File: src/rtl/bsg_link_pkg.sv
// Shared constants, FSM state encoding and beat-select helper for the
// upstream link transmitter.
package bsg_link_pkg;

  localparam int CORE_W = 32;
  localparam int LINK_W = 8;
  localparam int BEATS  = 4;

  typedef enum logic [0:0] {
    TX_IDLE = 1'b0,
    TX_SEND = 1'b1
  } tx_state_e;

  // Beat idx of a core word, least-significant byte first.
  function automatic logic [LINK_W-1:0] select_beat(input logic [CORE_W-1:0] word,
                                                    input logic [1:0]        idx);
    select_beat = word[int'(idx)*LINK_W +: LINK_W];
  endfunction

endpackage

File: src/rtl/bsg_tx_fifo.sv
// Core-side word buffer: power-of-two depth, extra pointer bit separates
// full from empty.
module bsg_tx_fifo
  import bsg_link_pkg::*;
#(
  parameter int WIDTH = CORE_W,
  parameter int DEPTH = 4
) (
  input  logic             clk,
  input  logic             rst,
  input  logic             push,
  input  logic [WIDTH-1:0] data_in,
  input  logic             pop,
  output logic [WIDTH-1:0] data_out,
  output logic             full,
  output logic             empty
);

  localparam int AW = $clog2(DEPTH);

  logic [WIDTH-1:0] mem_r [DEPTH];
  logic [AW:0]      wr_ptr_r;
  logic [AW:0]      rd_ptr_r;
  logic             do_push_s;
  logic             do_pop_s;

  // Occupancy flags and qualified push/pop strobes.
  always_comb begin
    empty     = (wr_ptr_r == rd_ptr_r);
    full      = (wr_ptr_r[AW] != rd_ptr_r[AW]) &&
                (wr_ptr_r[AW-1:0] == rd_ptr_r[AW-1:0]);
    do_push_s = push && !full;
    do_pop_s  = pop && !empty;
    data_out  = mem_r[rd_ptr_r[AW-1:0]];
  end

  // Storage array; contents are don't-care until written.
  always_ff @(posedge clk) begin
    if (do_push_s) begin
      mem_r[wr_ptr_r[AW-1:0]] <= data_in;
    end
  end

  // Read/write pointers wrap naturally through the extra MSB.
  always_ff @(posedge clk) begin
    if (rst) begin
      wr_ptr_r <= {(AW+1){1'b0}};
      rd_ptr_r <= {(AW+1){1'b0}};
    end else begin
      if (do_push_s) begin
        wr_ptr_r <= wr_ptr_r + (AW+1)'(1);
      end
      if (do_pop_s) begin
        rd_ptr_r <= rd_ptr_r + (AW+1)'(1);
      end
    end
  end

endmodule

File: src/rtl/bsg_upstream_tx.sv
// Upstream link transmitter: buffers 32-bit core words and serializes each
// into four byte beats, gated by receiver credits returned as token pulses.
module bsg_upstream_tx
  import bsg_link_pkg::*;
#(
  parameter int FIFO_DEPTH = 4,
  parameter int CREDITS    = 8
) (
  input  logic                           clk,
  input  logic                           rst,
  input  logic [CORE_W-1:0]              core_data_in,
  input  logic                           core_valid_in,
  output logic                           core_ready_out,
  output logic [LINK_W-1:0]              io_data_out,
  output logic                           io_valid_out,
  input  logic                           io_token_in,
  output logic [$clog2(CREDITS+1)-1:0]   credits_out,
  output logic                           token_err_out
);

  localparam int              CW          = $clog2(CREDITS+1);
  localparam logic [0:0]      ST_IDLE     = TX_IDLE;
  localparam logic [0:0]      ST_SEND     = TX_SEND;
  localparam logic [CW-1:0]   CREDITS_MAX = CW'(CREDITS);
  localparam logic [1:0]      LAST_BEAT   = 2'(BEATS-1);

  logic [0:0]        state_r;
  logic [1:0]        beat_r;
  logic [CORE_W-1:0] word_r;
  logic [LINK_W-1:0] io_data_r;
  logic              io_valid_r;
  logic [CW-1:0]     credits_r;
  logic              token_err_r;

  logic [CORE_W-1:0] fifo_data_s;
  logic              fifo_full_s;
  logic              fifo_empty_s;
  logic              push_s;
  logic              start_s;
  logic              last_beat_s;
  logic              have_credit_s;
  logic [1:0]        next_beat_s;

  bsg_tx_fifo #(
    .WIDTH (CORE_W),
    .DEPTH (FIFO_DEPTH)
  ) u_fifo (
    .clk      (clk),
    .rst      (rst),
    .push     (push_s),
    .data_in  (core_data_in),
    .pop      (start_s),
    .data_out (fifo_data_s),
    .full     (fifo_full_s),
    .empty    (fifo_empty_s)
  );

  // Handshake and word-start decision; a start pops the FIFO and spends a credit.
  always_comb begin
    core_ready_out = !fifo_full_s && !rst;
    push_s         = core_valid_in && core_ready_out;
    have_credit_s  = (credits_r != {CW{1'b0}});
    last_beat_s    = (state_r == ST_SEND) && (beat_r == LAST_BEAT);
    next_beat_s    = beat_r + 2'd1;
    start_s        = !fifo_empty_s && have_credit_s &&
                     ((state_r == ST_IDLE) || last_beat_s);
  end

  // FSM and serializer; beat_r names the beat currently on the link.
  always_ff @(posedge clk) begin
    if (rst) begin
      state_r    <= ST_IDLE;
      beat_r     <= 2'd0;
      word_r     <= {CORE_W{1'b0}};
      io_data_r  <= {LINK_W{1'b0}};
      io_valid_r <= 1'b0;
    end else if (start_s) begin
      state_r    <= ST_SEND;
      beat_r     <= 2'd0;
      word_r     <= fifo_data_s;
      io_data_r  <= select_beat(fifo_data_s, 2'd0);
      io_valid_r <= 1'b1;
    end else if ((state_r == ST_SEND) && !last_beat_s) begin
      beat_r     <= next_beat_s;
      io_data_r  <= select_beat(word_r, next_beat_s);
      io_valid_r <= 1'b1;
    end else if (state_r == ST_SEND) begin
      // Last beat sent and nothing eligible to follow: idle, data held.
      state_r    <= ST_IDLE;
      beat_r     <= 2'd0;
      io_valid_r <= 1'b0;
    end else begin
      io_valid_r <= 1'b0;
    end
  end

  // Credit counter; an overflowing token is dropped and flagged stickily.
  always_ff @(posedge clk) begin
    if (rst) begin
      credits_r   <= CREDITS_MAX;
      token_err_r <= 1'b0;
    end else if (io_token_in && !start_s) begin
      if (credits_r == CREDITS_MAX) begin
        token_err_r <= 1'b1;
      end else begin
        credits_r <= credits_r + CW'(1);
      end
    end else if (start_s && !io_token_in) begin
      credits_r <= credits_r - CW'(1);
    end else begin
      credits_r <= credits_r;
    end
  end

  assign io_data_out   = io_data_r;
  assign io_valid_out  = io_valid_r;
  assign credits_out   = credits_r;
  assign token_err_out = token_err_r;

endmodule

File: config.mk
export PLATFORM = ihp-sg13g2
export DESIGN_NAME = bsg_upstream_tx
export DESIGN_NICKNAME = d
export VERILOG_FILES = /design/src/rtl/bsg_link_pkg.sv /design/src/rtl/bsg_tx_fifo.sv /design/src/rtl/bsg_upstream_tx.sv
export SDC_FILE = /design/constraint.sdc
export NUM_CORES = 1
export LEC_CHECK = 0
export BUFFER_PORTS_ARGS = -buffer_cell sg13g2_buf_2
export CAP_MARGIN = 15
export CORE_UTILIZATION = 50
export DETAILED_ROUTE_END_ITERATION = 12
export GPL_ROUTABILITY_DRIVEN = 0
export PLACE_DENSITY_LB_ADDON = 0.15
export SLEW_MARGIN = 15
export SYNTH_ARGS = -nofsm -noshare
export SYNTH_HDL_FRONTEND = slang
export SYNTH_HIERARCHICAL = 1
export SYNTH_SLANG_ARGS = --single-unit
File: constraint.sdc
create_clock -name clk -period 3.4 [get_ports clk]
set_input_delay 0.51 -clock clk [delete_from_list [all_inputs] [get_ports clk]]
set_output_delay 0.51 -clock clk [all_outputs]
set_load 0.005 [all_outputs]
# Word-level counts from Yosys, hierarchy flattened
# Memory sizes are Yosys's and may differ from the RTL's. A register that Yosys moved wholly into a read port is not among the register bits.
# Index checks and enable logic that the tools add are counted.
# totals
reg_bits	55
ram_bits	128
inputBits	36
output_inout_bits	15
word_cells	64
mem_count	1
# classes
addsub	5
n_eq_ne	7
n_shift	1
n_mux	15
bitwise_logic	1
n_reduce_logical	25
# mem_list
memory	words	word_bits	read_ports	rd_ports_with_merged_regs	write_ports	line_no	text
u_fifo.mem_r	4	32	1	1	1	bsg_tx_fifo.sv:21	logic [WIDTH-1:0] mem_r [DEPTH];
# ops
cell	count
32-bit by 6-bit indexed part select with 8-bit output	1
8-bit 2-to-1 mux	2
4-bit 2-to-1 mux	3
1-bit logical AND	11
2-bit 2-to-1 mux	4
3-bit by 1-bit adder with 3-bit output, second input constant	2
1-bit logical NOT	6
1-bit 2-to-1 mux	6
2-bit nonzero test	3
4-bit by 1-bit adder with 4-bit output, second input constant	1
4-bit equality test, second input constant	1
2-bit != test, second input constant	2
2-bit AND reduction	2
4-bit nonzero test	1
4-bit by 1-bit subtractor with 4-bit output, second input constant	1
3-bit equality test	1
2-bit by 1-bit adder with 2-bit output, second input constant	1
2-bit equality test	1
2-bit equality test, second input constant	1
2-bit OR reduction	1
1-bit logical OR	1
1-bit != test	1
1-bit NOT	1

# Logic depth before layout (Yosys ltp)
# Gate-level depths: netlist of run 1.
# depth
word_depth	8
ltp_mapped	10
depth_no_buf	7

# By module
# Netlist of run 1, hierarchy kept.
# by_module_without_submodules
module	instances	cells_each	area_per_inst_um2	seq_area_each_um2
bsg_tx_fifo	1	356	10977.1	6662.5
bsg_upstream_tx	1	257	4075.0	2008.5

# Least setup slack after synthesis of run 1
# Ideal clock, no wire load.
# synth_timing
path_kind	input port to flip-flop
startpoint	input rst
endpoint	memory u_fifo/mem_r[2][10] (netlist name)
setup_ns	0.122
arrival_ns	1.504
required_time_ns	3.278
slack_ns	1.775
cell_stages	7
n_path_buf	2
cell_sequence	buf_2 > nor2_1 > and2_1 > inv_1 > nor4_2 > buf_8 > mux2_1
# synth_between
elab_chain_cells	6
# synth_rtl
item	line_no	text
start: declaration	bsg_upstream_tx.sv:10	input logic rst,
1-bit logical NOT	bsg_upstream_tx.sv:60	core_ready_out = !fifo_full_s && !rst;
1-bit logical AND	bsg_upstream_tx.sv:60	
named net core_ready_out	bsg_upstream_tx.sv:13	output logic core_ready_out,
1-bit logical AND	bsg_upstream_tx.sv:61	push_s = core_valid_in && core_ready_out;
named net push_s	bsg_upstream_tx.sv:38	logic push_s;
1-bit logical AND	bsg_tx_fifo.sv:32	do_push_s = push && !full;
1-bit 2-to-1 mux	bsg_tx_fifo.sv:39	if (do_push_s) begin
1-bit 2-to-1 mux (implied by the code)	bsg_tx_fifo.sv:40	mem_r[wr_ptr_r[AW-1:0]] <= data_in;
end: declaration	bsg_tx_fifo.sv:21	
# The timed path passes the listed nets, and every way through them passes these cells.

# Final worst setup path of run 1
# layout_timing
startpoint	register u_fifo.wr_ptr_r[0]
endpoint	memory u_fifo/mem_r[2][20] (netlist name)
# layout_between
elab_chain_cells	8
# layout_rtl
item	line_no	text
start: declaration	bsg_tx_fifo.sv:22	logic [AW:0] wr_ptr_r;
start signal: assignment	bsg_tx_fifo.sv:47	wr_ptr_r <= {(AW+1){1'b0}};
start signal: assignment	bsg_tx_fifo.sv:51	wr_ptr_r <= wr_ptr_r + (AW+1)'(1);
2-bit equality test	bsg_tx_fifo.sv:31	(wr_ptr_r[AW-1:0] == rd_ptr_r[AW-1:0]);
1-bit logical AND	bsg_tx_fifo.sv:30	full = (wr_ptr_r[AW] != rd_ptr_r[AW]) &&
named net fifo_full_s	bsg_upstream_tx.sv:36	logic fifo_full_s;
1-bit logical NOT	bsg_upstream_tx.sv:60	
1-bit logical AND	bsg_upstream_tx.sv:60	
1-bit logical AND	bsg_upstream_tx.sv:61	
named net push_s	bsg_upstream_tx.sv:38	
1-bit logical AND	bsg_tx_fifo.sv:32	
1-bit 2-to-1 mux	bsg_tx_fifo.sv:39	
1-bit 2-to-1 mux (implied by the code)	bsg_tx_fifo.sv:40	
# The timed path passes the listed nets, and every way through them passes these cells.

==> results of run 1 <==
[stage by stage]
stage | instances | instance area (sq um) | worst slack, ns
after global routing | 910 | 18100 | 1.09
after global placement | 846 | 16500 | 1.34
after detailed placement | 846 | 16500 | 1.28
after floorplan | 788 | 16300 | 1.77
after CTS | 910 | 18100 | 1.26
final | 910 | 18100 | 1.29
[worst min-delay path, delay by kind of cell, from the launching register on]
family,cells,cell delay (ns)
AO/OA/AOI/OAI,1,0.05
AND/OR/NAND/NOR,1,0.04
flip-flops,1,0.18
[Yosys cell counts, drive strengths merged (2+ instances only)]
library cell | count | share of area, %
dfrbpq | 177 | 58
mux2 | 141 | 17
buf | 48 | 4.2
nand2 | 39 | 1.9
a21oi | 36 | 2.2
mux4 | 32 | 8.1
o21ai | 31 | 1.9
nand2b | 25 | 1.5
inv | 15 | 0.54
nor2 | 15 | 0.72
a221oi | 10 | 0.96
nor3 | 7 | 0.52
and2 | 5 | 0.30
nand3 | 5 | 0.30
nor2b | 5 | 0.30
or3 | 5 | 0.45
a22oi | 3 | 0.22
xor2 | 3 | 0.29
a21o | 2 | 0.17
nor4 | 2 | 0.29
tiehi | 2 | 0.096
[final timing paths]
check / end / depth (start not counted) / slack [ns]
min: word_r[23] / 2 / 0.30
min reg2reg: word_r[23] / 2 / 0.30
max: u_fifo/mem_r[2][20] / 9 / 1.29
max reg2reg: u_fifo/mem_r[2][20] / 9 / 1.29
[report_power, final]
group,switching (mW),total (mW),internal (mW)
combinational,0.289,0.673,0.383
sequential,0.135,3.44,3.31
clock,0.679,2.09,1.41
total,1.10,6.20,5.10
[area by class of cell]
class                           instances  share of cell area, %
Clock inverter                         15                  0.451
Inverter                               15                  0.451
Tie cell                              177                   7.09
Clock buffer                           49                   8.30
Multi-Input combinational cell        370                   31.1
Timing Repair Buffer                  107                   4.79
Sequential cell                       177                   47.8
[kinds of logic after synthesis]
| kind of cell | synth area share (%) |
|---|---|
| AND/OR/NAND/NOR | 6.52 |
| buffers and inverters | 4.88 |
| flip-flops | 57.6 |
| XOR/XNOR | 0.386 |
| AO/OA/AOI/OAI | 5.39 |
| multiplexers | 25.1 |
| other | 0.0964 |
[metal layers]
layer / vias up / part of all wire (%) / track usage [%]
Metal1: 2780 / - / -
Metal2: 2309 / 54 / 18.9
Metal3: 48 / 45 / 12.2
Metal4: 0 / 0.82 / 0
Metal5: - / 0 / 0
[flip-flops by register name, summed over array words and instances (netlist names), named ones only]
register         flops
token_err_out        1
beat_r               2
state_r              1
u_fifo/wr_ptr_r      3
io_valid_out         1
io_data_out          8
u_fifo/rd_ptr_r      3
u_fifo/mem_r       128
credits_out          4
word_r              24
==> impl_summary.md, run 1 <==
Status
The flow ran to the end, but the final reports show violations. The final reports fail on max-fanout violations.

Setup path
The critical path starts at u_fifo/wr_ptr_r[0]. Data on the critical path arrives at its endpoint at 2.36 ns. In this run the worst path has a maximum fanout of 8.

The startpoint of the most critical register-to-register path is u_fifo/wr_ptr_r[0]. The cell with the largest stage delay on the worst path is sg13g2_nor4_2. At the worst endpoint, the required time is about 3.7 ns. The cell family contributing the most delay on the critical path is simple AND/OR/NAND/NOR gates. The worst path buffer plus inverter count is 3. The delay contributed by the slowest stage of the critical path is 0.51 ns. The worst setup path is captured at a flop.

The cell repeated most along the worst path is sg13g2_buf_1. Traced cell by cell, the critical path runs through xor2_1 > nor3_2 > nor2_1 > and2_1 > inv_1 > nor4_2 > buf_1 > buf_1 > mux2_1. STA classifies the critical path startpoint as a flop. By startpoint and endpoint, the worst setup path is classified as reg -> reg.

Routing
After detailed routing, the number of remaining DRC violations is 0. The detail route stage leaves a number of antenna-violating nets equal to 0. The number of vias per cell after detailed routing is 5.65. The violation count after the first detailed-route iteration is ~350. The first TritonRoute pass finished after 4 iterations. The wire length per cell is about 26 um. Wires add up to 23.9 mm.

The Metal4 wire length is 195 um. For this block, wires on Metal2 add up to about 13 mm. Wire segments on Metal3 add up to about 11 mm in the final route. The number of vias in the routed layout is ~5100.

STA
The final-layout setup total negative slack is 0 ns. The routed design could run at a clock period as short as around 2.1 ns. Clock skew on the completed layout was measured at approximately 0.0061 ns. The max-fanout violation count is 1. Of the available clock period, the critical path in the final layout requires about three fifths. Timing would allow up to ~470 MHz.

Setup repair after global routing left no endpoint under its margin. Measured against its own limit, the worst slew margin works out to about three quarters. For the pin with the worst max-slew slack, the measured transition is roughly 0.6 ns. The number of max-slew violations in the final report is 0. The setup-violating endpoint count in the final report is 0. Across all hold checks on the routed design, the worst slack comes to 0.304 ns. The count of final hold-check violations came to 0.

Global routing
The via count of the first global-routing pass is 5629. The maximum number of pins on one net before global-route repair is 17. The total congestion overflow is 0. The total global routing track utilization is about 7.6%. The wire length of the first global-routing pass is roughly 38 mm. The number of antenna violations at the first check in global routing came to 0.

Die
The die width is about 210 um. The flow inserted 0 tap cells. The site row count is 45. After floorplanning, the core was sized to cover around 0.029 sq mm. Measured along the y axis, the die boundary spans 209 um. The initial core utilization is 51.2%. The number of ports placed on the die boundary is ~50. The die covers between 0.04 and 0.05 sq mm.

Worst hold path
The type of the most critical hold path is reg -> reg. The source of the worst hold timing path is word_r[23].

Power and ir drop
The total power consumption of the routed design is 6.20 mW. The power per standard cell area is between 300 and 400 mW/mm^2. The worst-case IR drop observed on VDD is 4.18 mV. The total leakage power is between 800 and 900 nW.

Final layout
Cells fill around three fifths of the core in the end. The sequential cell area in the final layout is about 0.0087 sq mm. Of the cells placed in the final design, the portion with a size suffix greater than 1 is about an eighth. The area growth from synthesis to layout is 20.4%. The number of nets in the layout is between 900 and 1000. In the layout the commonest cells are sg13g2_dfrbpq_1, sg13g2_tiehi, sg13g2_mux2_1, sg13g2_buf_1, sg13g2_buf_2. The area occupied by multi-input gates is about 0.0056 sq mm. The antenna diode instance count is 0.

Counting the fill cells in the layout gives 1395.

Yosys
In this run, synthesis produced a sequential element count of 177. After synthesis, flip-flops and latches occupy 57.6% of the total area. The primary flip-flop cell chosen by synthesis mapping is sg13g2_dfrbpq_1. The post-synthesis instance area is roughly 0.015 sq mm. The synthesized netlist contains 32 unique library cells. The count of warnings emitted by yosys is 4. The post-synthesis average cell area is about 25 sq um. The number of instances in the synthesized netlist is 613.

CTS
TritonCTS built the clock tree. The H-tree was split into 5 levels. The clock latency reported for the late side of the worst-skew pair is between 0.3 and 0.4 ns. The buffer count from post-CTS setup fixing is 0. CTS saw roughly 180 sinks.

The number of buffers created by CTS is about 50. The number of hold buffers added after cts is 0. The largest buffer count on any clock path is 3. The cell at the root of the clock tree is sg13g2_buf_8. Gates resized during post-CTS repair numbered 0. Clock-pin slew was measured on the worst setup and hold paths at roughly 0.03 ns.

Placed design
The number of buffers added on ports is 50. After legalization and detailed placement, the total HPWL measured between 15 and 20 mm.

Flow run
Across the run, the number of max-cap violations was 0.
(Power assumes the default switching activity.)
==> run 2: changes to the inputs <==
==> constraint.sdc (replaced) <==
create_clock -name clk -period 1.75 [get_ports clk]
set_input_delay 0.2625 -clock clk [delete_from_list [all_inputs] [get_ports clk]]
set_output_delay 0.2625 -clock clk [all_outputs]
set_load 0.005 [all_outputs]
==> run 2 against run 1 <==
Against the previous run: the run still ends with max-fanout violations unresolved; clock power increased by 93%; non-clock buffer count increased by 15; register-to-register slack got worse by 1.2 ns; utilization increased by 0.82 points; final area increased by 1.3%; count of clock-buffer cells in the layout unchanged; sequential power increased by 94%; routed wire length increased by 3.2%; power increased by 94%; flip-flop and latch count unchanged; critical path type unchanged.
==> impl_summary.md, run 2 (synthesis results as in run 1) <==
CTS
The cell at the root of the clock tree is sg13g2_buf_8. After clock tree synthesis, the clock-pin slew on the worst setup and hold paths is ~0.030 ns. The clock latency reported for the late side of the worst-skew pair is 0.37 ns.

The largest buffer count on any clock path is 3. The number of buffers created by CTS is just under 50. The count of H-tree levels built during CTS is 5. The TritonCTS clock tree is built. The clock sink count is between 150 and 200.

STA
The count of final hold-check violations is 0. The time the final worst path needs with I/O delays and setup is 1.63 ns. At the pin with the least slew margin, the transition time is about 0.37 ns. The post-layout worst setup margin is between 0.1 and 0.15 ns.

The worst clock skew on the final layout is approximately 0.0043 ns. The final critical-path share of the clock period is ~93%. The worst hold-check slack is between 0.07 and 0.08 ns. The max-fanout violation count is 1. The number of max-slew violations in the final report is 0. For this run, the top clock speed supported by timing is 613 MHz.

Setup repair after global routing left no endpoint under its margin. Setup violations remaining at the end of the flow were counted as 0. The final-layout setup total negative slack is 0 ns. The relative slew slack is a little under nine tenths.

Setup path
The worst setup path is launched from a flop. The number of cells traversed by the worst register-to-register path is 8. The endpoint of the worst register-to-register path is u_fifo/mem_r[1][16]. The source of the critical timing path is u_fifo/wr_ptr_r[0]. STA classifies the critical path endpoint as a flop. The startpoint of the most critical register-to-register path is u_fifo/wr_ptr_r[0].

The worst path buffer plus inverter count is 1. The register-to-register path setup slack is approximately 0.12 ns. The highest fanout seen on the critical path is 8.

The cell family contributing the most delay on the critical path is simple AND/OR/NAND/NOR gates. The critical path depth in cells is 8. The data arrival at the endpoint of the critical path is ~1.9 ns. In this design, the stage delay of the slowest critical-path cell is 0.30 ns.

The worst setup path is of the reg -> reg kind. The timing endpoint of the critical path is u_fifo/mem_r[1][16]. The signal on the critical path passes through xor2_1 > nor3_2 > nor2_1 > and2_1 > nand2_1 > or3_2 > buf_2 > mux2_1. The largest individual stage delay along the critical path comes from the cell sg13g2_or3_2. STA puts the critical path data required time at 2.00 ns.

Final layout
The number of nets in the layout is roughly 950. The filler cells instantiated in the layout total 1415. Once layout is done, the placed cells without fillers occupy between 0.015 and 0.02 sq mm.

The register with the most flip-flops in the layout has around 130 of them. The layout overhead on the synthesized area is 22.0%. The library cells used most frequently in the layout, excluding fill and tap cells, are sg13g2_dfrbpq_1, sg13g2_tiehi, sg13g2_mux2_1, sg13g2_buf_2, sg13g2_buf_1. The number of antenna diodes in the final layout is 0. The proportion of layout cells with a drive suffix above 1 is between 10% and 20%.

Global routing
The first global-routing pass estimated between 30 and 40 mm of wire. Across every metal layer, demand over resource in global routing totals approximately 8%. The number of antenna violations at the first check in global routing was 0. The via count of the first global-routing pass is approximately 5700. The total congestion overflow is 0.

The maximum number of pins on one net before global-route repair is 17.

Status
The final reports fail on max-fanout violations. The run finished, with violations left.

Placed design
The number of buffers added on ports is 50. The estimated wirelength of the detail-placed design is between 15 and 20 mm. In this run the cell area measured after placement is 0.0167 sq mm. Timing analysis after detailed placement gives a worst setup slack of about 0.042 ns.

Routing
After detailed routing, the Metal4 layer carries ~190 um of wire. The detail route stage leaves a number of antenna-violating nets equal to 0. The wire length on Metal3 is approximately 11 mm. The number of vias per cell after detailed routing is 5.66. In this run, the number of DRC markers left after iteration 0 of detailed routing was 214.

Dividing the detail-routed wire length by the instance count gives about 27 um. For this block, the routed nets add up to about 25 mm of wire. Before antenna repair, the detailed router went through 4 iterations. The DRC violations left is 0. The number of vias in the routed layout is 5232. The detailed-routing wirelength on Metal2 is about 14 mm.

Power and ir drop
The analysis attributes to cell leakage a power of 814 nW. Dividing total power by cell area gives a power density of about 650 mW/mm^2. The largest voltage drop on the vdd net is 5.89 mV.

Die
The die covers approximately 0.043 sq mm. The die height is 209 um. In this run the core area contains 45 standard-cell rows. The initial core utilization is between 50% and 60%.

The die is between 200 and 250 um wide. The number of ports placed on the die boundary is 51. The number of well taps is 0. The core footprint is 0.0294 sq mm.

Worst hold path
In this run the worst hold path is classified as in -> reg. In this run the most critical hold path is launched from rst.

Flow run
The number of max-cap violations is 0.
-- run 2: power breakdown --
group	switching, mW	internal (mW)	total [mW]
logic	0.551	0.747	1.30
registers	0.262	6.42	6.68
clock network	1.31	2.74	4.04
-- run 2: layer usage --
metal / track usage [%] / part of all wire, % / vias to the layer above
Metal1: - / - / 2809
Metal2: 19.0 / 55 / 2380
Metal3: 12.7 / 44 / 43
Metal4: 0 / 0.78 / 0
Metal5: 0 / 0 / -
-- run 2: final cells by class --
cell class,count,area [sq um],area share [%]
clock inverters,15,81.6,0.445
clock buffers,49,1500,8.19
tie cells,177,1280,7.00
flip-flops and latches,177,8670,47.2
multi-input cells,370,5640,30.7
inverters,15,81.6,0.445
repair buffers,122,1100,6.00
-- run 2: worst min-delay path by stage --
stage / to / slack [ns] / depth (start not counted)
4_1_cts: token_err_out / 0.05 / 2
3_3_place_gp: word_r[8] / 0.29 / 2
6_report: token_err_out / 0.07 / 2
3_5_place_dp: word_r[11] / 0.30 / 2
2_1_floorplan: word_r[27] / 0.28 / 2
5_1_grt: token_err_out / 0.05 / 2
-- run 2: repair_timing --
item,4_1_cts,5_1_grt
resized for setup,0,7
hold buffers,0,0
endpoints found under the setup margin,0,96
setup buffers,0,7
-- run 2: stage by stage --
stage	instances	util (%)	power (mW)
2_1_floorplan	788	-	7.65
5_1_grt	925	62.5	12.4
6_report	925	62.5	12.0
3_3_place_gp	854	56.7	7.96
3_5_place_dp	854	56.7	8.02
4_1_cts	918	62.1	12.1
